Note: the PDK is modified. The flow below ran on ASAP7 with modified .lib files, in which the cells' delays, pin capacitances and power were randomly rescaled. The results are therefore not those of the original ASAP7. The other PDK files (.lef, .gds, wire RC) are unchanged.

===== config.mk =====
export PLATFORM = asap7
export DESIGN_NAME = trace_capture_buffer_flat
export DESIGN_NICKNAME = d
export VERILOG_FILES = /design/src/rtl/trace_capture_buffer_if.sv /design/src/rtl/trace_capture_buffer.sv /design/src/flat_wrapper.sv
export SDC_FILE = /design/constraint.sdc
export NUM_CORES = 1
export LEC_CHECK = 0
export BUFFER_PORTS_ARGS = -buffer_cell BUFx2_ASAP7_75t_R
export CAP_MARGIN = 30
export CELL_PAD_IN_SITES_DETAIL_PLACEMENT = 1
export CELL_PAD_IN_SITES_GLOBAL_PLACEMENT = 1
export CORE_ASPECT_RATIO = 1.2
export CORE_UTILIZATION = 30
export CORNER = WC
export CTS_BUF_LIST = BUFx2_ASAP7_75t_R
export DETAILED_ROUTE_END_ITERATION = 6
export GPL_TIMING_DRIVEN = 0
export PLACE_DENSITY_LB_ADDON = 0.25
export RECOVER_POWER = 100
export SETUP_SLACK_MARGIN = 30.0
export SYNTH_ARGS = -nofsm -noshare
export SYNTH_HDL_FRONTEND = slang
export SYNTH_SLANG_ARGS = --single-unit
export WC_NLDM_LIB_FILES = /design/modified/asap7sc7p5t_AO_RVT_SS_nldm_211120.lib /design/modified/asap7sc7p5t_INVBUF_RVT_SS_nldm_220122.lib /design/modified/asap7sc7p5t_OA_RVT_SS_nldm_211120.lib /design/modified/asap7sc7p5t_SIMPLE_RVT_SS_nldm_211120.lib /design/modified/asap7sc7p5t_SEQ_RVT_SS_nldm_220123.lib

===== constraint.sdc =====
# times in ps, capacitances in fF
create_clock -name clk -period 1050 [get_ports clk]
set_input_delay 210 -clock clk [delete_from_list [all_inputs] [get_ports clk]]
set_output_delay 210 -clock clk [all_outputs]
set_load 0.5 [all_outputs]

===== src/rtl/trace_capture_buffer_if.sv =====
// Bundle of signals between a trace capture buffer and its surroundings.
//   Capture side (from the CPU, observe only): arm, cap_en, trig_addr, addr_in, result_in
//   Read side (to the host or display):        rd_ready in; rd_valid, rd_addr, rd_result out
//   Status:                                    count, full, state
// The slave modport is the buffer itself. The master modport is whatever drives
// the CPU taps and consumes the read port.
interface trace_capture_buffer_if #(
  parameter int AW = 4
);
  logic          arm;
  logic          cap_en;
  logic [31:0]   trig_addr;
  logic [31:0]   addr_in;
  logic [31:0]   result_in;
  logic          rd_ready;
  logic          rd_valid;
  logic [31:0]   rd_addr;
  logic [31:0]   rd_result;
  logic [AW:0]   count;
  logic          full;
  logic [1:0]    state;

  modport master (
    output arm, cap_en, trig_addr, addr_in, result_in, rd_ready,
    input  rd_valid, rd_addr, rd_result, count, full, state
  );

  modport slave (
    input  arm, cap_en, trig_addr, addr_in, result_in, rd_ready,
    output rd_valid, rd_addr, rd_result, count, full, state
  );
endinterface


===== src/rtl/trace_capture_buffer.sv =====
// Debug trace buffer that sits beside a single-cycle CPU. Once armed, it waits
// for the CPU to execute the instruction at trig_addr. From that instruction on,
// it records {addr_in, result_in} for every executed instruction into a
// first-word-fall-through FIFO. When the FIFO fills without being drained, the
// buffer freezes. It returns to idle once the frozen contents have been read out.
// It never stalls the CPU.
// Ports:
//   clk    rising-edge clock
//   rst_n  synchronous active-low reset; discards all captured entries
//   bus    trace_capture_buffer_if.slave (capture taps, read port, status)
module trace_capture_buffer #(
  parameter int DEPTH = 16,
  parameter int AW    = 4
) (
  input  logic                    clk,
  input  logic                    rst_n,
  trace_capture_buffer_if.slave   bus
);

  typedef enum logic [1:0] {
    S_IDLE    = 2'd0,
    S_ARMED   = 2'd1,
    S_CAPTURE = 2'd2,
    S_FROZEN  = 2'd3
  } state_t;

  localparam logic [AW:0] DEPTH_C = (AW+1)'(DEPTH);
  localparam logic [AW:0] ONE_C   = (AW+1)'(1);

  state_t         state_q;
  logic [AW-1:0]  wr_ptr;
  logic [AW-1:0]  rd_ptr;
  logic [AW:0]    count_q;
  logic           full_q;
  logic           vld_q;

  // Entry layout: {addr[31:0], result[31:0]}. Data storage has no reset.
  logic [63:0]    mem [DEPTH];
  logic [63:0]    head;

  logic           trig_hit;
  logic           push;
  logic           pop;
  logic [AW:0]    count_nxt;

  // The triggering instruction itself is captured, so a hit in ARMED counts as a
  // capture cycle.
  assign trig_hit  = (state_q == S_ARMED) && bus.cap_en &&
                     (bus.addr_in == bus.trig_addr);
  assign push      = bus.cap_en && !full_q &&
                     ((state_q == S_CAPTURE) || trig_hit);
  assign pop       = vld_q && bus.rd_ready;
  assign count_nxt = count_q + {{AW{1'b0}}, push} - {{AW{1'b0}}, pop};

  always_ff @(posedge clk) begin
    if (push) begin
      mem[wr_ptr] <= {bus.addr_in, bus.result_in};
    end
  end

  // Control: pointers, occupancy, and the capture FSM. full/valid are registered
  // from the next count, so they line up with count on every cycle.
  always_ff @(posedge clk) begin
    if (!rst_n) begin
      state_q <= S_IDLE;
      wr_ptr  <= '0;
      rd_ptr  <= '0;
      count_q <= '0;
      full_q  <= 1'b0;
      vld_q   <= 1'b0;
    end else begin
      if (push) begin
        wr_ptr <= wr_ptr + 1'b1;
      end
      if (pop) begin
        rd_ptr <= rd_ptr + 1'b1;
      end
      count_q <= count_nxt;
      full_q  <= (count_nxt == DEPTH_C);
      vld_q   <= (count_nxt != '0);

      case (state_q)
        S_IDLE: begin
          // A trigger that coincides with arm is not seen. Matching starts
          // in ARMED.
          if (bus.arm) begin
            state_q <= S_ARMED;
          end
        end
        S_ARMED: begin
          if (trig_hit) begin
            state_q <= (count_nxt == DEPTH_C) ? S_FROZEN : S_CAPTURE;
          end
        end
        S_CAPTURE: begin
          // Only a real fill freezes. A pop on the same edge keeps capture going.
          if (count_nxt == DEPTH_C) begin
            state_q <= S_FROZEN;
          end
        end
        S_FROZEN: begin
          if (pop && (count_q == ONE_C)) begin
            state_q <= S_IDLE;
          end
        end
        default: state_q <= S_IDLE;
      endcase
    end
  end

  // First-word-fall-through head. The data is forced to zero while the buffer is
  // empty, so the uninitialised memory never reaches the port.
  assign head          = mem[rd_ptr];
  assign bus.rd_valid  = vld_q;
  assign bus.rd_addr   = vld_q ? head[63:32] : 32'd0;
  assign bus.rd_result = vld_q ? head[31:0]  : 32'd0;
  assign bus.count     = count_q;
  assign bus.full      = full_q;
  assign bus.state     = state_q;

endmodule

===== src/flat_wrapper.sv =====
// flat-port wrapper written by rule: the top's interface ports become plain ports
module trace_capture_buffer_flat 
#(
  parameter int DEPTH = 16,
  parameter int AW    = 4
)
  (clk, rst_n, bus_arm, bus_cap_en, bus_trig_addr, bus_addr_in, bus_result_in, bus_rd_ready, bus_rd_valid, bus_rd_addr, bus_rd_result, bus_count, bus_full, bus_state);
  trace_capture_buffer_if #(.AW(AW)) bus_i ();
  input  logic clk;
  input  logic rst_n;
  input wire logic [$bits(bus_i.arm)-1:0] bus_arm;
  input wire logic [$bits(bus_i.cap_en)-1:0] bus_cap_en;
  input wire logic [$bits(bus_i.trig_addr)-1:0] bus_trig_addr;
  input wire logic [$bits(bus_i.addr_in)-1:0] bus_addr_in;
  input wire logic [$bits(bus_i.result_in)-1:0] bus_result_in;
  input wire logic [$bits(bus_i.rd_ready)-1:0] bus_rd_ready;
  output wire logic [$bits(bus_i.rd_valid)-1:0] bus_rd_valid;
  output wire logic [$bits(bus_i.rd_addr)-1:0] bus_rd_addr;
  output wire logic [$bits(bus_i.rd_result)-1:0] bus_rd_result;
  output wire logic [$bits(bus_i.count)-1:0] bus_count;
  output wire logic [$bits(bus_i.full)-1:0] bus_full;
  output wire logic [$bits(bus_i.state)-1:0] bus_state;
  assign bus_i.arm = bus_arm;
  assign bus_i.cap_en = bus_cap_en;
  assign bus_i.trig_addr = bus_trig_addr;
  assign bus_i.addr_in = bus_addr_in;
  assign bus_i.result_in = bus_result_in;
  assign bus_i.rd_ready = bus_rd_ready;
  assign bus_rd_valid = bus_i.rd_valid;
  assign bus_rd_addr = bus_i.rd_addr;
  assign bus_rd_result = bus_i.rd_result;
  assign bus_count = bus_i.count;
  assign bus_full = bus_i.full;
  assign bus_state = bus_i.state;
  trace_capture_buffer #(.DEPTH(DEPTH), .AW(AW)) u_core (.clk(clk), .rst_n(rst_n), .bus(bus_i));
endmodule

===== asap7_excerpts/config.mk =====
# Some lines of asap7/config.mk
# The design's config.mk overrides what is set with ?=.
export DONT_USE_CELLS          = *x1p*_ASAP7* *xp*_ASAP7*
export DONT_USE_CELLS          += SDF* ICG*
export IO_PLACER_H             ?= M4
export IO_PLACER_V             ?= M5
export PLACE_DENSITY ?= 0.60
export MIN_ROUTING_LAYER       ?= M2
export MIN_CLK_ROUTING_LAYER   ?= M4
export MAX_ROUTING_LAYER       ?= M7

===== asap7_excerpts/tech.lef =====
# Some lines of asap7/lef/asap7_tech_1x_201209.lef
LAYER M1
  TYPE ROUTING ;
  DIRECTION VERTICAL ;
  PITCH 0.036 ;
  WIDTH 0.018 ;
END M1
LAYER M2
  TYPE ROUTING ;
  DIRECTION HORIZONTAL ;
  WIDTH 0.018 ;
  PITCH 0.045 0.036 ;
END M2
LAYER M3
  TYPE ROUTING ;
  DIRECTION VERTICAL ;
  PITCH 0.036 ;
  WIDTH 0.018 ;
END M3
LAYER M4
  TYPE ROUTING ;
  DIRECTION HORIZONTAL ;
  PITCH 0.048 ;
  WIDTH 0.024 ;
END M4
LAYER M5
  TYPE ROUTING ;
  DIRECTION VERTICAL ;
  PITCH 0.048 ;
  WIDTH 0.024 ;
END M5
LAYER M6
  TYPE ROUTING ;
  DIRECTION HORIZONTAL ;
  PITCH 0.064 ;
  WIDTH 0.032 ;
END M6
LAYER M7
  TYPE ROUTING ;
  DIRECTION VERTICAL ;
  PITCH 0.064 ;
  WIDTH 0.032 ;
  TYPE ROUTING ;
  DIRECTION VERTICAL ;
END M7
# Some lines of asap7/lef/asap7sc7p5t_28_R_1x_220121a.lef
SITE asap7sc7p5t
  CLASS CORE ;
  SIZE 0.054 BY 0.270 ;
END asap7sc7p5t

===== asap7_excerpts/setRC.tcl =====
# Some lines of asap7/setRC.tcl
# kohm/um and fF/um, for estimates until the routed wires are extracted.
set_layer_rc -layer M2 -resistance 4.62311E-02 -capacitance 1.84542E-01
set_layer_rc -layer M3 -resistance 3.63251E-02 -capacitance 1.53955E-01
set_layer_rc -layer M4 -resistance 2.03083E-02 -capacitance 1.89434E-01
set_layer_rc -layer M5 -resistance 1.93005E-02 -capacitance 1.71593E-01
set_layer_rc -layer M6 -resistance 1.18619E-02 -capacitance 1.76146E-01
set_layer_rc -layer M7 -resistance 1.25311E-02 -capacitance 1.47030E-01
set_wire_rc -signal -resistance 3.23151E-02 -capacitance 1.73323E-01
set_wire_rc -clock -resistance 5.13971E-02 -capacitance 1.44549E-01

===== asap7_excerpts/modified/cells.lib =====
/* Modified .lib (not the original ASAP7 values) */
/* An excerpt, not the whole library; the values are the modified ones that the flow read. It holds,
   for a selection of cell families, the type with the most instances after synthesis (run 1). It
   also covers part of the worst setup path after layout (run 1). Some of that path's arcs have
   their delay table, with only the index points near the path's slews and loads. Further tables are
   examples, with their first few index points only. Units and nominal conditions, the same in each
   file, are given once. Other cells, attributes and tables are omitted. */
/* /design/modified/asap7sc7p5t_AO_RVT_SS_nldm_211120.lib (modified) */
library (asap7sc7p5t_AO_RVT_SS_nldm_211120) {
  delay_model : table_lookup;
  capacitive_load_unit (1,ff);
  leakage_power_unit : "1pW";
  time_unit : "1ps";
  voltage_unit : "1V";
  nom_voltage : 0.63;
  lu_table_template (delay_template_7x7_x1) {
    variable_1 : input_net_transition;
    variable_2 : total_output_net_capacitance;
  }
  power_lut_template (power_template_7x7_x1) {
    variable_1 : input_transition_time;
    variable_2 : total_output_net_capacitance;
  }
  cell (AO21x1_ASAP7_75t_R) {
    area : 0.08748;
    leakage_power () {
      value : 1515.79;
    }
    pin (Y) {
      direction : output;
      function : "(A1 * A2) + (B)";
      max_capacitance : 46.08;
      timing () {
        related_pin : "A1";
        timing_sense : positive_unate;
        timing_type : combinational;
        cell_rise (delay_template_7x7_x1) {
          index_1 ("5, 10");
          index_2 ("0.72, 1.44");
          values ( \
            "18.3978, 22.3127", \
            "19.3393, 23.2565" \
          );
        }
      }
      internal_power () {
        related_pin : "B";
        when : "(!A1 * !A2)";
        rise_power (power_template_7x7_x1) {
          index_1 ("5, 10, 20");
          index_2 ("0.72, 1.44");
          values ( \
            "0.0842187, 0.0869815", \
            "0.0817792, 0.0846489", \
            "0.0772939, 0.079833" \
          );
        }
      }
    }
    pin (A1) {
      direction : input;
      capacitance : 0.617407;
    }
    pin (A2) {
      direction : input;
      capacitance : 0.633902;
    }
    pin (B) {
      direction : input;
      capacitance : 0.634969;
    }
  }
}
/* /design/modified/asap7sc7p5t_INVBUF_RVT_SS_nldm_220122.lib (modified) */
library (asap7sc7p5t_INVBUF_RVT_SS_nldm_211120) {
  lu_table_template (delay_template_7x7_x1) {
    variable_1 : input_net_transition;
    variable_2 : total_output_net_capacitance;
  }
  cell (BUFx2_ASAP7_75t_R) {
    area : 0.0729;
    leakage_power () {
      value : 1753.89;
    }
    pin (Y) {
      direction : output;
      function : "A";
      max_capacitance : 92.16;
    }
    pin (A) {
      direction : input;
      capacitance : 0.53689;
    }
  }
  cell (BUFx6f_ASAP7_75t_R) {
    area : 0.1458;
    pin (Y) {
      direction : output;
      function : "A";
      max_capacitance : 184.32;
      timing () {
        related_pin : "A";
        timing_sense : positive_unate;
        timing_type : combinational;
        cell_fall (delay_template_7x7_x1) {
          index_1 ("40, 80, 160");
          index_2 ("11.52, 23.04, 46.08, 92.16");
          values ( \
            "50.5248, 61.779, 83.2983, 125.628", \
            "62.642, 74.1558, 95.6878, 138.001", \
            "78.6469, 90.6233, 112.393, 154.595" \
          );
        }
      }
    }
    pin (A) {
      direction : input;
      capacitance : 1.18639;
    }
  }
  cell (INVx1_ASAP7_75t_R) {
    area : 0.04374;
    leakage_power () {
      value : 502.082;
    }
    pin (Y) {
      direction : output;
      function : "!A";
      max_capacitance : 46.08;
      timing () {
        related_pin : "A";
        timing_sense : negative_unate;
        timing_type : combinational;
        cell_rise (delay_template_7x7_x1) {
          index_1 ("5, 10, 20");
          index_2 ("0.72, 1.44, 2.88");
          values ( \
            "8.2469, 12.1373, 19.8193", \
            "9.71556, 13.6328, 21.3236", \
            "12.6243, 16.6239, 24.3319" \
          );
        }
      }
    }
    pin (A) {
      direction : input;
      capacitance : 0.677156;
    }
  }
}
/* /design/modified/asap7sc7p5t_OA_RVT_SS_nldm_211120.lib (modified) */
library (asap7sc7p5t_OA_RVT_SS_nldm_211120) {
  lu_table_template (delay_template_7x7_x1) {
    variable_1 : input_net_transition;
    variable_2 : total_output_net_capacitance;
  }
  power_lut_template (power_template_7x7_x1) {
    variable_1 : input_transition_time;
    variable_2 : total_output_net_capacitance;
  }
  cell (OA211x2_ASAP7_75t_R) {
    area : 0.11664;
    pin (Y) {
      direction : output;
      function : "(A1 * B * C) + (A2 * B * C)";
      max_capacitance : 92.16;
      timing () {
        related_pin : "A2";
        timing_sense : positive_unate;
        timing_type : combinational;
        cell_fall (delay_template_7x7_x1) {
          index_1 ("20, 40, 80");
          index_2 ("1.44, 2.88");
          values ( \
            "48.2566, 53.8697", \
            "53.5897, 59.2024", \
            "64.9013, 70.5" \
          );
        }
      }
    }
    pin (A1) {
      direction : input;
      capacitance : 0.352964;
    }
    pin (A2) {
      direction : input;
      capacitance : 0.375494;
    }
    pin (B) {
      direction : input;
      capacitance : 0.284655;
    }
    pin (C) {
      direction : input;
      capacitance : 0.292622;
    }
  }
  cell (OA21x2_ASAP7_75t_R) {
    area : 0.10206;
    leakage_power () {
      value : 2146.28;
    }
    pin (Y) {
      direction : output;
      function : "(A1 * B) + (A2 * B)";
      max_capacitance : 92.16;
      internal_power () {
        related_pin : "B";
        when : "(!A1 * A2)";
        rise_power (power_template_7x7_x1) {
          index_1 ("5, 10, 20");
          index_2 ("1.44, 2.88, 5.76");
          values ( \
            "0.123889, 0.129331, 0.134402", \
            "0.122155, 0.127406, 0.132564", \
            "0.119228, 0.123982, 0.129133" \
          );
        }
      }
    }
    pin (A1) {
      direction : input;
      capacitance : 0.400144;
    }
    pin (A2) {
      direction : input;
      capacitance : 0.423481;
    }
    pin (B) {
      direction : input;
      capacitance : 0.414654;
    }
  }
}
/* /design/modified/asap7sc7p5t_SIMPLE_RVT_SS_nldm_211120.lib (modified) */
library (asap7sc7p5t_SIMPLE_RVT_SS_nldm_211120) {
  lu_table_template (delay_template_7x7_x1) {
    variable_1 : input_net_transition;
    variable_2 : total_output_net_capacitance;
  }
  cell (AND2x2_ASAP7_75t_R) {
    area : 0.08748;
    leakage_power () {
      value : 1942.28;
    }
    pin (Y) {
      direction : output;
      function : "(A * B)";
      max_capacitance : 92.16;
    }
    pin (A) {
      direction : input;
      capacitance : 0.407221;
    }
    pin (B) {
      direction : input;
      capacitance : 0.446253;
    }
  }
  cell (AND3x1_ASAP7_75t_R) {
    area : 0.08748;
    pin (Y) {
      direction : output;
      function : "(A * B * C)";
      max_capacitance : 46.08;
      timing () {
        related_pin : "C";
        timing_sense : positive_unate;
        timing_type : combinational;
        cell_fall (delay_template_7x7_x1) {
          index_1 ("20, 40");
          index_2 ("1.44, 2.88, 5.76");
          values ( \
            "37.3131, 46.029, 62.7414", \
            "45.0533, 53.7884, 70.5778" \
          );
        }
      }
    }
    pin (A) {
      direction : input;
      capacitance : 0.499288;
    }
    pin (B) {
      direction : input;
      capacitance : 0.465131;
    }
    pin (C) {
      direction : input;
      capacitance : 0.464412;
    }
  }
  cell (FAx1_ASAP7_75t_R) {
    area : 0.20412;
    leakage_power () {
      value : 2557.92;
    }
    pin (CON) {
      direction : output;
      function : "(!A * !B) + (!A * !CI) + (!B * !CI)";
      max_capacitance : 46.08;
      timing () {
        related_pin : "A";
        timing_sense : negative_unate;
        timing_type : combinational;
        cell_rise (delay_template_7x7_x1) {
          index_1 ("5, 10");
          index_2 ("0.72, 1.44");
          values ( \
            "29.8948, 39.4585", \
            "31.6411, 41.234" \
          );
        }
      }
    }
    pin (SN) {
      direction : output;
      function : "(A * B * !CI) + (A * !B * CI) + (!A * B * CI) + (!A * !B * !CI)";
      max_capacitance : 46.08;
    }
    pin (A) {
      direction : input;
      capacitance : 1.46284;
    }
    pin (B) {
      direction : input;
      capacitance : 1.6006;
    }
    pin (CI) {
      direction : input;
      capacitance : 1.21461;
    }
  }
  cell (NAND2x1_ASAP7_75t_R) {
    area : 0.08748;
    leakage_power () {
      value : 713.93;
    }
    pin (Y) {
      direction : output;
      function : "(!A) + (!B)";
      max_capacitance : 46.08;
      timing () {
        related_pin : "A";
        timing_sense : negative_unate;
        timing_type : combinational;
        cell_rise (delay_template_7x7_x1) {
          index_1 ("5, 10");
          index_2 ("0.72, 1.44");
          values ( \
            "14.4924, 19.0877", \
            "16.0842, 20.719" \
          );
        }
      }
    }
    pin (A) {
      direction : input;
      capacitance : 0.786164;
    }
    pin (B) {
      direction : input;
      capacitance : 0.785777;
    }
  }
  cell (NOR2x1_ASAP7_75t_R) {
    area : 0.08748;
    leakage_power () {
      value : 1298.43;
    }
    pin (Y) {
      direction : output;
      function : "(!A * !B)";
      max_capacitance : 46.08;
      timing () {
        related_pin : "A";
        timing_sense : negative_unate;
        timing_type : combinational;
        cell_rise (delay_template_7x7_x1) {
          index_1 ("5, 10, 20");
          index_2 ("0.72, 1.44, 2.88");
          values ( \
            "13.3869, 17.851, 26.6818", \
            "14.9537, 19.4509, 28.318", \
            "17.6661, 22.1969, 31.1179" \
          );
        }
      }
    }
    pin (A) {
      direction : input;
      capacitance : 1.05303;
    }
    pin (B) {
      direction : input;
      capacitance : 1.07033;
    }
  }
  cell (OR3x1_ASAP7_75t_R) {
    area : 0.08748;
    leakage_power () {
      value : 684.992;
    }
    pin (Y) {
      direction : output;
      function : "(A) + (B) + (C)";
      max_capacitance : 46.08;
      timing () {
        related_pin : "C";
        timing_sense : positive_unate;
        timing_type : combinational;
        cell_fall (delay_template_7x7_x1) {
          index_1 ("5, 10, 20, 40");
          index_2 ("0.72, 1.44");
          values ( \
            "40.5456, 45.7383", \
            "41.6262, 46.8239", \
            "43.5124, 48.7022", \
            "46.9638, 52.1473" \
          );
        }
      }
    }
    pin (A) {
      direction : input;
      capacitance : 0.488769;
    }
    pin (B) {
      direction : input;
      capacitance : 0.454704;
    }
    pin (C) {
      direction : input;
      capacitance : 0.455167;
    }
  }
  cell (XOR2x2_ASAP7_75t_R) {
    area : 0.16038;
    leakage_power () {
      value : 1909.09;
    }
    pin (Y) {
      direction : output;
      function : "(A * !B) + (!A * B)";
      max_capacitance : 92.16;
      timing () {
        related_pin : "A";
        timing_sense : positive_unate;
        timing_type : combinational;
        when : "!B";
        cell_rise (delay_template_7x7_x1) {
          index_1 ("5, 10, 20");
          index_2 ("1.44, 2.88, 5.76");
          values ( \
            "30.4528, 36.0815, 45.7798", \
            "31.7956, 37.4123, 47.1037", \
            "34.1087, 39.7252, 49.401" \
          );
        }
      }
    }
    pin (A) {
      direction : input;
      capacitance : 0.915035;
    }
    pin (B) {
      direction : input;
      capacitance : 0.973248;
    }
  }
}
/* /design/modified/asap7sc7p5t_SEQ_RVT_SS_nldm_220123.lib (modified) */
library (asap7sc7p5t_SEQ_RVT_SS_nldm_220123) {
  lu_table_template (delay_template_7x7) {
    variable_1 : input_net_transition;
    variable_2 : total_output_net_capacitance;
  }
  power_lut_template (passive_power_template_7x1) {
    variable_1 : input_transition_time;
  }
  cell (DFFHQNx1_ASAP7_75t_R) {
    area : 0.2916;
    leakage_power () {
      value : 1888.94;
    }
    pin (QN) {
      direction : output;
      function : "IQN";
      max_capacitance : 46.08;
      timing () {
        related_pin : "CLK";
        timing_sense : non_unate;
        timing_type : rising_edge;
        cell_fall (delay_template_7x7) {
          index_1 ("40, 80");
          index_2 ("0.72, 1.44");
          values ( \
            "80.3945, 88.6114", \
            "90.9274, 99.1356" \
          );
        }
      }
    }
    pin (CLK) {
      direction : input;
      capacitance : 0.495768;
      internal_power () {
        when : "(!D * !QN)";
        fall_power (passive_power_template_7x1) {
          index_1 ("5, 10, 20");
          values ( \
            "0.505458, 0.503103, 0.498514" \
          );
        }
      }
    }
    pin (D) {
      direction : input;
      capacitance : 0.582446;
    }
    ff (IQN,IQNN) {
      clocked_on : "CLK";
      next_state : "!D";
    }
  }
}

(results with the modified .lib)
Yosys cells after proc, flatten, opt, wreduce, memory -nomap -nowiden
Memory sizes are Yosys's and may differ from the RTL's. A register that Yosys moved wholly into a read port is not among the register bits.
Cells that the tools add are included.
{ "totals": {"ff_bits": 17, "memories": 1, "ramBits": 1024} }
{ "mem_list": {"columns": ["name", "depth", "width", "rd", "rd_clocked_by_memory_dff", "wr", "line", "rtl"], "rows": [
  ["u_core.mem", 16, 64, 1, 1, 1, "trace_capture_buffer.sv:38", "logic [63:0] mem [DEPTH];"]
]} }
{ "classes": {"reduce_logical": 11, "mux": 12, "n_eq_ne": 10, "n_addsub": 4} }
{ "ops": {"columns": ["op", "n"], "rows": [
  ["32-bit two-way mux", 2],
  ["32-bit == test", 1],
  ["4-bit by 1-bit adder with 4-bit output (second input constant)", 2],
  ["2-bit two-way mux", 4],
  ["4-bit two-way mux", 2],
  ["2-bit case mux with 4 select lines", 1],
  ["1-bit logical AND", 6],
  ["5-bit by 1-bit adder with 5-bit output", 1],
  ["5-bit by 1-bit == test with 1-bit output (second input constant)", 1],
  ["5-bit == test (second input constant)", 1],
  ["5-bit nonzero test", 1],
  ["5-bit by 1-bit subtractor with 5-bit output", 1],
  ["2-bit == test (second input constant)", 2],
  ["2-bit by 1-bit inequality test with 1-bit output (second input constant)", 2],
  ["2-bit inequality test (second input constant)", 2],
  ["4-bit AND reduction", 1],
  ["1-bit two-way mux", 3],
  ["2-bit by 1-bit == test with 1-bit output (second input constant)", 1],
  ["2-bit logical NOT", 1],
  ["1-bit logical NOT", 1],
  ["1-bit logical OR", 1]
]} }

Depth between registers and ports, before layout
Gate-level depths: netlist (run 1).
{ "logic_depth": {"depth_word": 11, "ltp_mapped": 19, "mapped_depth_nobuf": 15} }

Worst setup path before layout (run 1)
No wires, ideal clock.
{ "synth_path": {"kind": "input to register", "from": "input bus_addr_in[24]", "to": "register u_core.state_q[0] (netlist: u_core.bus.state[0])", "n_path_buf": 4, "arrival_time_ps": 1006.7, "required_ps": 1039.3, "setup_slack_ps": 32.6, "stages": 19, "path_cell_list": "BUFx6f > XOR2x2 > AO221x1 > OR5x1 > OR5x1 > BUFx3 > AO21x1 > OR2x2 > BUFx2 > FAx1 > XNOR2x2 > XNOR2x2 > NOR2x1 > AND3x1 > OA211x2 > OA21x2 > BUFx2 > AND3x1 > OR4x1"} }
{ "synth_via": {"elab_chain_len": 10, "elab_cells_between_ends": 13} }
{ "synth_lines": {"columns": ["item", "line", "rtl"], "rows": [
  ["start, declared", "flat_wrapper.sv:14", "input wire logic [$bits(bus_i.addr_in)-1:0] bus_addr_in;"],
  ["32-bit == test *", "trace_capture_buffer.sv:49", "(bus.addr_in == bus.trig_addr);"],
  ["1-bit logical AND *", "trace_capture_buffer.sv:48", "assign trig_hit = (state_q == S_ARMED) && bus.cap_en &&"],
  ["1-bit logical OR", "trace_capture_buffer.sv:51", "((state_q == S_CAPTURE) || trig_hit);"],
  ["1-bit logical AND", "trace_capture_buffer.sv:50", "assign push = bus.cap_en && !full_q &&"],
  ["5-bit by 1-bit adder with 5-bit output", "trace_capture_buffer.sv:53", "assign count_nxt = count_q + {{AW{1'b0}}, push} - {{AW{1'b0}}, pop};"],
  ["5-bit by 1-bit subtractor with 5-bit output", "trace_capture_buffer.sv:53", null],
  ["5-bit == test", "trace_capture_buffer.sv:92, trace_capture_buffer.sv:97", null],
  ["1-bit two-way mux", "trace_capture_buffer.sv:92", "state_q <= (count_nxt == DEPTH_C) ? S_FROZEN : S_CAPTURE;"],
  ["2-bit two-way mux", "trace_capture_buffer.sv:91", "if (trig_hit) begin"],
  ["2-bit case mux with 4 select lines", "trace_capture_buffer.sv:82", "case (state_q)"],
  ["end signal, assigned", "trace_capture_buffer.sv:92", null],
  ["end, declared", "trace_capture_buffer.sv:30", "state_t state_q;"]
]} }
Mark *: on every way between the ends. The rest lies on a longest branch, timed or not. The select of a mux whose other input is x is not followed.
A chain may end at the register's enable or synchronous reset.

Use of the excerpt's cells after synthesis (run 1)
{ "synth_cell_usage": {"columns": ["lib_cell", "n", "total_area_um2"], "rows": [
  ["AO21x1", 1116, 97.628],
  ["DFFHQNx1", 1045, 304.722],
  ["NOR2x1", 646, 56.512],
  ["BUFx2", 610, 44.469],
  ["OA21x2", 559, 57.052],
  ["AND2x2", 482, 42.165],
  ["NAND2x1", 434, 37.966],
  ["OA211x2", 172, 20.062],
  ["INVx1", 137, 5.992],
  ["AND3x1", 74, 6.474],
  ["BUFx6f", 24, 3.499],
  ["OR3x1", 24, 2.100],
  ["XOR2x2", 23, 3.689],
  ["FAx1", 1, 0.204],
  ["other types (19)", 577, 66.616],
  ["all cells", 5924, 749.150]
]} }

Slew, load and delay along the final worst setup path (run 1)
With extracted wires. A load is pins plus wire; the timer also models wire resistance, so a delay can differ from the table's value at that load.
{ "layout_launch": {"kind": "register to output", "launch_clock_arrival_ps": 276.3} }
{ "layout_arcs": {"columns": ["lib_cell", "arc", "edge_in_out", "input_wire_delay_ps", "input_transition_ps", "load_fF", "arc_delay_ps", "t_out_ps"], "rows": [
  ["DFFHQNx1", "CLK to QN", "rise to fall", 0.0, 47.2, 1.23, 88.1, 364.4],
  ["BUFx10", "A to Y", "fall to fall", 0.1, 36.6, 22.52, 54.9, 419.4],
  ["BUFx6f", "A to Y", "fall to fall", 6.4, 50.2, 29.34, 61.3, 487.1],
  ["BUFx6f", "A to Y", "fall to fall", 16.7, 88.4, 13.36, 64.2, 568.0],
  ["OA211x2", "A2 to Y", "fall to fall", 6.9, 43.8, 0.68, 51.7, 626.6],
  ["OR3x1", "C to Y", "fall to fall", 0.1, 19.1, 0.95, 44.9, 671.6],
  ["AND3x1", "C to Y", "fall to fall", 0.1, 21.0, 1.55, 38.3, 710.0],
  ["OA21x2", "A1 to Y", "fall to fall", 0.3, 26.5, 2.44, 41.2, 751.5],
  ["BUFx2", "A to Y", "fall to fall", 0.8, 21.6, 0.58, 34.8, 787.0],
  ["BUFx2", "A to Y", "fall to fall", 0.0, 12.1, 0.63, 31.1, 818.1]
]} }
{ "layout_path_end": {"arrival_time_ps": 818.2, "required_ps": 840.0, "setup_slack_ps": 21.8} }

(results with the modified .lib)
==> run metrics, run 1 <==
crit path DAT a little over 800 ps; number of global-route vias before repair 51060; register area share after synthesis 40.68%; Vias/cell ~8.0; Max IR drop VDD 1517 µV; FP Rows 202; I/O pin count 174; slowest cell delay on critical path 88 ps; status finished clean; total track usage a little under an eighth; Synthesized Nets 6026; Layout Utilization 32.67%; CP Launch Type register; switching pwr 0.0007185 W; Placed Instances 6599; Rel. slew slack around 7.1%; Leak Pwr 9749 nW; Max Used Layer M7; Routed Antenna Nets 0; Reg power frac 45.1%; Setup CP Type register to output port; area delta synth->final 8.396%; worst-path fanout max 10; Post-Synthesis Cells 5924; Post-synth ARST share 0%; Skew-Pair Late Insertion Delay around 280 ps; Setup TNS 0 ps; total power roughly 0.0024 W; Root Buffer BUFx2; Final Hold Fails 0; first-pass GRT wire length 36.98 mm; TritonCTS clock tree built; die area 2702 µm²; synthesized cell area 749.2 µm²; drt drc 0; # setup viols final 0; share of cells above drive strength 1 42.71%; WP buf/inv 5; fin crit period ~1000 ps; Routed WL 27.85 mm; worst min path class input pin to register; Fillers about 14000; clk_skew roughly 34 ps; Post-Layout Inst Area 812.0 µm²; diode count 0; clk slew on worst S/H paths 47 ps; TritonCTS Sinks 1045; DP Area 776.2 µm²; Clk network pwr share 28.1%; total grt overflow 0; Clock Path Buffers 4; Netlist cell types 33; area leader, netlist DFFHQNx1; Final nets 6556; Synth area leaders DFFHQNx1 41%, AO21x1 13%, OA21x2 7.6%, NOR2x1 7.5%, BUFx2 5.9%; cell family with most CP delay buffers and inverters; flops & latches, synth around 1000; RSZ-0062 raised after global routing true; Initial Util 30.14%; Starting DRT DRC Count 1013; gpl congestion 0.5987; most common cell after layout, fill and taps aside BUFx2; Pint 0.001647 W; syn_area_per_cell 0.1265 µm²; Max Slew Vio Count 0; P per Cell Area 2925 nW/µm²; logic gate share of total power 26.8%; WL M4 1.957 mm; CTS H-tree lvls 4; crit-path cells BUFx10 > BUFx6f > BUFx6f > OA211x2 > OR3x1 > AND3x1 > OA21x2 > BUFx2 > BUFx2; post-synth top area share roughly two fifths; Crit path required time approximately 840 ps; Layout Cells excl Fill between 7000 and 8000; Setup crit end kind output port; largest net degree at the start of global routing 15; Detail Placement HPWL 19.79 mm; I/O Buffers 169; slowest CP cell DFFHQNx1; most frequent cells in the layout 1297 x BUFx2, 1116 x AO21x1, 1044 x DFFHQNx1; routed wl M3 14.21 mm; average routed wire per standard cell 3.937 µm; period utilization 97.92%; Multi-input gate area 360.9 µm²; measured slew at the worst slew-check pin 297.1 ps; Storage cell area 304.7 µm²; Fmax 0.9726 GHz; core area around 2500 µm²; vias post-DR between 50000 and 60000; predominant post-synthesis flop cell DFFHQNx1; total CTS buffers 199; YS warnings 1; die height around 57 µm; Die Wd 47.62 µm; Net Sw Frac 30.25%; maxcap violations 0; drt first pass iters 5; M2 Wirelength 10.73 mm
## path summary, 6_finish.rpt
check	endpoint	cells past startpoint	slack, ps	start
max	bus_rd_addr[27]	9	22	register
min	u_core.bus.rd_valid	6	52	bus_cap_en
max reg2reg	u_core.bus.state[0]	18	53	u_core.bus.state[0]
min reg2reg	u_core.mem[1][3]	2	86	u_core.mem[1][3]
## worst register-to-register path, stage by stage, from the launching register on
cell      delay [ps]
DFFHQNx1         127
INVx1             58
NAND2x1           32
OR5x1             74
OR5x1             84
BUFx2             62
AO21x1            51
OR2x2             41
BUFx2             35
FAx1              58
XNOR2x2           67
XNOR2x2           46
NOR2x1            21
AND3x1            40
OA211x2           52
OA21x2            34
BUFx2             36
AND3x1            31
OR4x1             52
## per-layer routing
metal / global-route usage [%] / vias to the layer above
M6: 0.06592 / 6
M4: 2.925 / 570
M5: 3.002 / 6
M7: 0.03259 / -
M1: - / 20370
M3: 26.03 / 2854
M2: 25.77 / 32980
## Yosys cell counts, types with 4 or more instances
master,instances
OR2x2,4
BUFx12f,30
BUFx2,610
XNOR2x2,15
AO21x1,1116
OAI21x1,237
BUFx5,5
BUFx6f,24
OR5x1,10
INVx1,137
BUFx4f,34
OA21x2,559
AND3x1,74
OAI22x1,4
AND4x1,9
DFFHQNx1,1045
OR4x1,14
BUFx3,200
OA211x2,172
AND2x2,482
AND5x1,4
NAND2x1,434
XOR2x2,23
NOR2x1,646
OR3x1,24
## metrics by stage
step / setup WS (ps) / hold WS [ps]
after floorplan: 32.63 / 84.32
after global placement: -115.1 / 85.99
after detailed placement: -114.4 / 86.39
after CTS: -16.87 / 0.03236
after global routing: -45.65 / 1.587
final: 21.81 / 51.55
## logic make-up after synthesis
kind of cell               Yosys count  synth area share [%]
AOI/OAI and AO/OA                 2097                 27.26
and+or+nand+nor                   1703                 20.02
adders and majority gates            1               0.02725
DFF                               1045                 40.68
buffers and inverters             1040                 11.20
xor gates and xnor gates            38                0.8135
## layout make-up
class,count,area share [%]
Buffer,903,9.679
Clock buffer,287,2.576
Clock inverter,27,0.1975
Inverter,137,0.7451
Multi-Input combinational cell,3839,44.44
Sequential cell,1045,37.53
Tap cell,506,1.817
Timing Repair Buffer,329,3.015
## state kept, by name (all words and copies together), names as in the netlist, named ones only
register / count
u_core.bus.count: 5
u_core.bus.full: 1
u_core.wr_ptr: 4
u_core.mem: 1024
u_core.rd_ptr: 4
u_core.bus.state: 2
u_core.bus.rd_valid: 1
## power by group through the flow
stage | Clock [W] | Sequential, W | Combinational (W)
5_1_grt | 0.000712 | 0.00107 | 0.000656
2_1_floorplan | 0 | 0.00111 | 0.000351
3_5_place_dp | 0 | 0.00112 | 0.000567
3_3_place_gp | 0 | 0.00112 | 0.000567
4_1_cts | 0.000672 | 0.00107 | 0.000619
6_report | 0.000666 | 0.00107 | 0.000637
## timing repair
| action | in CTS | in global routing |
|---|---|---|
| resized for setup | 289 | 63 |
| pin swaps | 0 | 2 |
| hold buffers | 101 | 52 |
| setup endpoints to repair | 64 | 65 |
| endpoints found under the hold margin | 504 | 229 |
| setup buffers | 3 | 0 |
| cloned | 2 | 2 |
Note: power is estimated with default switching activity, not from simulation.
==> run 2, diff against run 1 <==
Settings changed: CELL_PAD_IN_SITES_DETAIL_PLACEMENT 1 to 0, PLACE_DENSITY from default to 0.58, PLACE_DENSITY_LB_ADDON 0.25 to default.
(results with the modified .lib)
==> run metrics, run 2 (synthesized netlist as in run 1, its figures left out) <==
status finished clean (unchanged); Crit path required time 840 ps (about the same); DP Area 776.2 µm² (unchanged); CTS H-tree lvls 4 (unchanged); total track usage 11.80% (was 11.95%); drt first pass iters 4 (was 5); area delta synth->final 8.478% (was 8.396%); Die Wd 47.62 µm (unchanged); Max Slew Vio Count 0 (unchanged); Clock Path Buffers 4 (unchanged); slowest CP cell DFFHQNx1 (unchanged); clk_skew 31.25 ps (was 33.52 ps); Most flops, register u_core.mem (unchanged); Setup crit end kind output port (unchanged); total grt overflow 0 (unchanged); clk slew on worst S/H paths 61 ps (was 47 ps); P per Cell Area 2942 nW/µm² (was 2925 nW/µm²); I/O pin count 174 (unchanged); fin crit period 1038 ps (was 1028 ps); share of cells above drive strength 1 42.88% (was 42.71%); origin of the critical flop-to-flop path u_core.bus.state[0] (unchanged); crit-path cells BUFx6f > INVx3 > BUFx12f > BUFx6f > AO21x1 > OA21x2 > OAI21x1 > AND3x1 > OA21x2 > BUFx2 > BUFx2 (was BUFx10 > BUFx6f > BUFx6f > OA211x2 > OR3x1 > AND3x1 > OA21x2 > BUFx2 > BUFx2); diode count 0 (unchanged); worst-path fanout max 10 (unchanged); Leak Pwr 9729 nW (was 9749 nW); first-pass GRT wire length 36.30 mm (was 36.98 mm); reg2reg setup slack 48 ps (was 53 ps); Initial Util 30.14% (unchanged); FP Rows 202 (unchanged); drt drc 0 (unchanged); vias post-DR 56160 (was 56780); crit path DAT 828 ps (was 818 ps); total CTS buffers 200 (was 199); Routed WL 27.45 mm (was 27.85 mm); Skew-Pair Late Insertion Delay 284 ps (was 282 ps); gpl congestion 0.5959 (was 0.5987); Routed Antenna Nets 0 (unchanged); Layout Utilization 32.69% (was 32.67%); die area 2702 µm² (unchanged); TritonCTS Sinks 1045 (unchanged); reg2reg path depth 18 (unchanged); maxcap violations 0 (unchanged); largest net degree at the start of global routing 15 (unchanged); I/O Buffers 169 (unchanged); Final Hold Fails 0 (unchanged); most frequent cells in the layout 1320 x BUFx2, 1116 x AO21x1, 1045 x DFFHQNx1 (was 1297 x BUFx2, 1116 x AO21x1, 1044 x DFFHQNx1); Fillers 12230 (was 14230); measured slew at the worst slew-check pin 308.4 ps (was 297.1 ps); Rel. slew slack 3.615% (was 7.141%); Detail Placement HPWL 19.51 mm (was 19.79 mm); Fmax 0.9632 GHz (was 0.9726 GHz); average routed wire per standard cell 3.869 µm (was 3.937 µm); most common cell after layout, fill and taps aside BUFx2 (unchanged); CP Launch Type register (unchanged); TritonCTS clock tree built (unchanged); Setup CP Type register to output port (unchanged); max reg flops 1024 (unchanged); Vias/cell 7.915 (was 8.028); Starting DRT DRC Count 842 (was 1013); crit path to bus_rd_addr[6] (was bus_rd_addr[27]); Root Buffer BUFx2 (unchanged); post-place setup slack -109.4 ps (was -114.4 ps); Max IR drop VDD 1557 µV (was 1517 µV); period utilization 98.88% (was 97.92%); reg2reg end u_core.bus.state[0] (unchanged); # setup viols final 0 (unchanged); post-route worst setup slack 11.77 ps (was 21.81 ps); die height 56.74 µm (unchanged); Final nets 6558 (was 6556); slowest cell delay on critical path 90 ps (was 88 ps); RSZ-0062 raised after global routing true (unchanged); number of global-route vias before repair 48590 (was 51060); core area 2486 µm² (unchanged); worst min path class input pin to register (unchanged); Post-Layout Inst Area 812.7 µm² (was 812.0 µm²)
## run 2: through the flow
step | setup TNS (ps) | power, W | instances | hold WS (ps)
detailed placement | -163.7 | 0.001682 | 6599 | 86.05
finish | 0 | 0.002391 | 7096 | 53.34
global placement | -173.9 | 0.001683 | 6599 | 85.97
global route | -3079 | 0.002457 | 7096 | 1.996
floorplan | 0 | 0.001465 | 5924 | 84.32
CTS | -738.5 | 0.002386 | 7040 | 0.1849
## run 2: layer usage
metal	global-route usage (%)	vias up	routed length, µm
M7	0	-	0
M3	25.36	3105	13810
M5	2.399	4	776
M6	0	0	4
M4	3.057	565	2059
M1	-	20400	-
M2	26.22	32090	10800
## run 2: how the worst min path moves through the flow
stage / start / end / slack (ps) / cells after the start
2_1_floorplan: u_core.mem[11][39] / u_core.mem[11][39] / 84 / 2
3_3_place_gp: u_core.mem[1][4] / u_core.mem[1][4] / 86 / 2
3_5_place_dp: u_core.mem[1][4] / u_core.mem[1][4] / 86 / 2
4_1_cts: bus_result_in[18] / u_core.mem[12][18] / 0.2 / 4
5_1_grt: bus_result_in[9] / u_core.mem[11][9] / 2 / 5
6_report: bus_addr_in[29] / u_core.mem[11][61] / 53 / 4
## run 2: report_power, final
| part | leakage [nW] | switching (W) | internal, W |
|---|---|---|---|
| registers | 2060 | 0.0000131 | 0.00106 |
| logic | 7390 | 0.000322 | 0.000300 |
| clock network | 284 | 0.000386 | 0.000304 |
| total | 9730 | 0.000721 | 0.00166 |
## run 2: final cells by class
class	instances	area, µm²	share of cell area [%]
sequential	1045	304.7	37.50
clock inverter	32	1.939	0.2386
clock buffer	304	22.16	2.727
timing repair buffer	330	24.32	2.993
buffer	903	78.29	9.634
inverter	137	6.036	0.7428
multi-input combinational	3839	360.4	44.35
tap	506	14.76	1.816
## run 2: worst max-delay path: cells and delay by family (launching register included)
| family | cells | cell delay (ps) |
|---|---|---|
| and+or+nand+nor | 1 | 54 |
| DFF | 1 | 90 |
| buffers and inverters | 6 | 255 |
| AOI/OAI and AO/OA | 4 | 116 |
## run 2: timing repair
| action | in CTS | in global routing |
|---|---|---|
| hold buffers | 100 | 56 |
| gates resized for setup | 286 | 34 |
| endpoints found under the setup margin | 64 | 64 |
| setup buffers | 4 | 0 |
| gates cloned | 1 | 0 |
| pin swaps | 0 | 1 |
| hold endpoints to repair | 579 | 294 |
==> run 3, diff against run 2 <==
Settings changed: SETUP_SLACK_MARGIN 30.0 to 20.0.
(results with the modified .lib)
==> run metrics, run 3 (synthesized netlist as in run 1, its figures left out) <==
status finished clean (unchanged); I/O Buffers 169 (unchanged); worst min path class input pin to register (unchanged); CTS H-tree lvls 4 (unchanged); RSZ-0062 raised after global routing true (unchanged); total grt overflow 0 (unchanged); Setup CP Type register to output port (unchanged); Min-Delay Endpoint u_core.mem[1][61] (was u_core.mem[11][61]); Max IR drop VDD 1522 µV (was 1557 µV); Detail Placement HPWL 19.51 mm (unchanged); Initial Util 30.14% (unchanged); TritonCTS clock tree built (unchanged); Die Wd 47.62 µm (unchanged); Hold Crit Depth 4 (unchanged); diode count 0 (unchanged); crit path DAT 830 ps (was 828 ps); largest net degree at the start of global routing 15 (unchanged); post-route worst setup slack 9.816 ps (was 11.77 ps); Starting DRT DRC Count 826 (was 842); area delta synth->final 8.575% (was 8.478%); Vias/cell 7.911 (was 7.915); P per Cell Area 2947 nW/µm² (was 2942 nW/µm²); Rel. slew slack 4.550% (was 3.615%); routed wl M3 13.79 mm (was 13.81 mm); I/O pin count 174 (unchanged); period utilization 99.07% (was 98.88%); total CTS buffers 200 (unchanged); CP Launch Type register (unchanged); most frequent cells in the layout 1311 x BUFx2, 1116 x AO21x1, 1045 x DFFHQNx1 (was 1320 x BUFx2, 1116 x AO21x1, 1045 x DFFHQNx1); WL M4 2.059 mm (unchanged); Most flops, register u_core.mem (unchanged); die area 2702 µm² (unchanged); reg2reg path depth 18 (unchanged); core area 2486 µm² (unchanged); reg2reg setup slack 50 ps (was 48 ps); maxcap violations 0 (unchanged); drt drc 0 (unchanged); Layout Utilization 32.72% (was 32.69%); Setup crit end kind output port (unchanged); max reg flops 1024 (unchanged); worst-path fanout max 10 (unchanged); Clock Path Buffers 4 (unchanged); origin of the critical flop-to-flop path u_core.bus.state[0] (unchanged); M2 Wirelength 10.83 mm (was 10.80 mm); clk slew on worst S/H paths 49 ps (was 61 ps); die height 56.74 µm (unchanged); Final nets 6560 (was 6558); Routed Antenna Nets 0 (unchanged); fin crit period 1040 ps (was 1038 ps); # setup viols final 0 (unchanged); vias post-DR 56150 (was 56160); reg2reg end u_core.bus.state[0] (unchanged); TritonCTS Sinks 1045 (unchanged); Setup TNS 0 ps (unchanged); first-pass GRT wire length 36.30 mm (about the same); drt first pass iters 4 (unchanged); gpl congestion 0.5959 (unchanged); Fillers 12240 (was 12230); clk_skew 32.46 ps (was 31.25 ps); Leak Pwr 9749 nW (was 9729 nW); average routed wire per standard cell 3.874 µm (was 3.869 µm); share of cells above drive strength 1 42.90% (was 42.88%); Skew-Pair Late Insertion Delay 286 ps (was 284 ps); Routed WL 27.50 mm (was 27.45 mm); Max Used Layer M6 (unchanged); Final Hold Fails 0 (unchanged); Max Slew Vio Count 0 (unchanged); measured slew at the worst slew-check pin 305.4 ps (was 308.4 ps); total power 0.002397 W (was 0.002391 W); total track usage 11.80% (unchanged); Root Buffer BUFx2 (unchanged); number of global-route vias before repair 48600 (was 48590); most common cell after layout, fill and taps aside BUFx2 (unchanged); post-place setup slack -109.4 ps (unchanged); hold wc startpoint bus_addr_in[29] (unchanged); FP Rows 202 (unchanged); Crit path required time 840 ps (about the same); Fmax 0.9614 GHz (was 0.9632 GHz)
==> run 3: cell types whose count changed in the layout (fill, tap and decap cells not counted) <==
cell / change
BUFx2: -9
BUFx3: +7
BUFx4f: +2
AND2x2: -1
AND2x4: +1
BUFx10: +1
BUFx12f: +1
INVx3: -1
INVx4: +1
==> run 3: where the power goes <==
part	switching (W)	leakage, nW	internal, W	total [W]
Combinational	0.000323	7410	0.000305	0.000635
Sequential	0.0000131	2060	0.00106	0.00107
Clock	0.000386	284	0.000304	0.000690
Total	0.000722	9750	0.00166	0.00240
==> run 3: layer usage <==
| layer | GRT usage [%] | up-vias |
|---|---|---|
| M1 | - | 20400 |
| M2 | 26.22 | 32110 |
| M3 | 25.35 | 3092 |
| M4 | 3.063 | 546 |
| M5 | 2.405 | 4 |
| M6 | 0 | 0 |
| M7 | 0 | - |
==> run 3: worst max-delay path: stages, from the launching register on <==
cell and delay, ps:
DFFHQNx1 90, BUFx10 51, BUFx12f 54, BUFx12f 45, BUFx12f 43, NAND2x1 15
OA211x2 53, OA211x2 52, OA21x2 39, BUFx2 33, BUFx2 31
==> run 3: area by class of cell <==
| cell class | count | area (µm²) | share of cell area, % |
|---|---|---|---|
| buffer | 903 | 78.64 | 9.669 |
| clock buffer | 304 | 22.16 | 2.725 |
| inverter | 137 | 6.051 | 0.7439 |
| clock inverter | 32 | 1.939 | 0.2384 |
| tap | 506 | 14.76 | 1.814 |
| multi-input combinational | 3839 | 360.5 | 44.32 |
| sequential | 1045 | 304.7 | 37.46 |
| timing repair buffer | 332 | 24.63 | 3.028 |
==> run 3: worst max path at each step <==
stage	slack, ps	end	cells after the start	startpoint
floorplan	33	u_core.bus.state[0]	19	bus_addr_in[24]
global placement	-112	u_core.bus.state[0]	19	bus_addr_in[25]
detailed placement	-109	u_core.bus.state[0]	19	bus_addr_in[25]
CTS	-21	bus_rd_result[31]	11	register
global route	-58	bus_rd_addr[25]	10	register
finish	10	bus_rd_addr[28]	10	register
==> run 3: what timing repair did <==
item,CTS,global route
gates resized for setup,288,51
setup buffers,4,0
hold endpoints to repair,579,294
setup endpoints to repair,64,64
cloned,1,2
hold buffers,100,56
pin swaps,0,1
==> run 3: stage by stage <==
stage / area [µm²] / hold WS [ps] / cells
after detailed placement: 776.2 / 86.05 / 6599
after floorplan: 749.2 / 84.32 / 5924
after global placement: 776.2 / 85.97 / 6599
after global routing: 813.4 / 1.996 / 7098
after CTS: 814.9 / 0.1849 / 7040
final: 813.4 / 52.86 / 7098
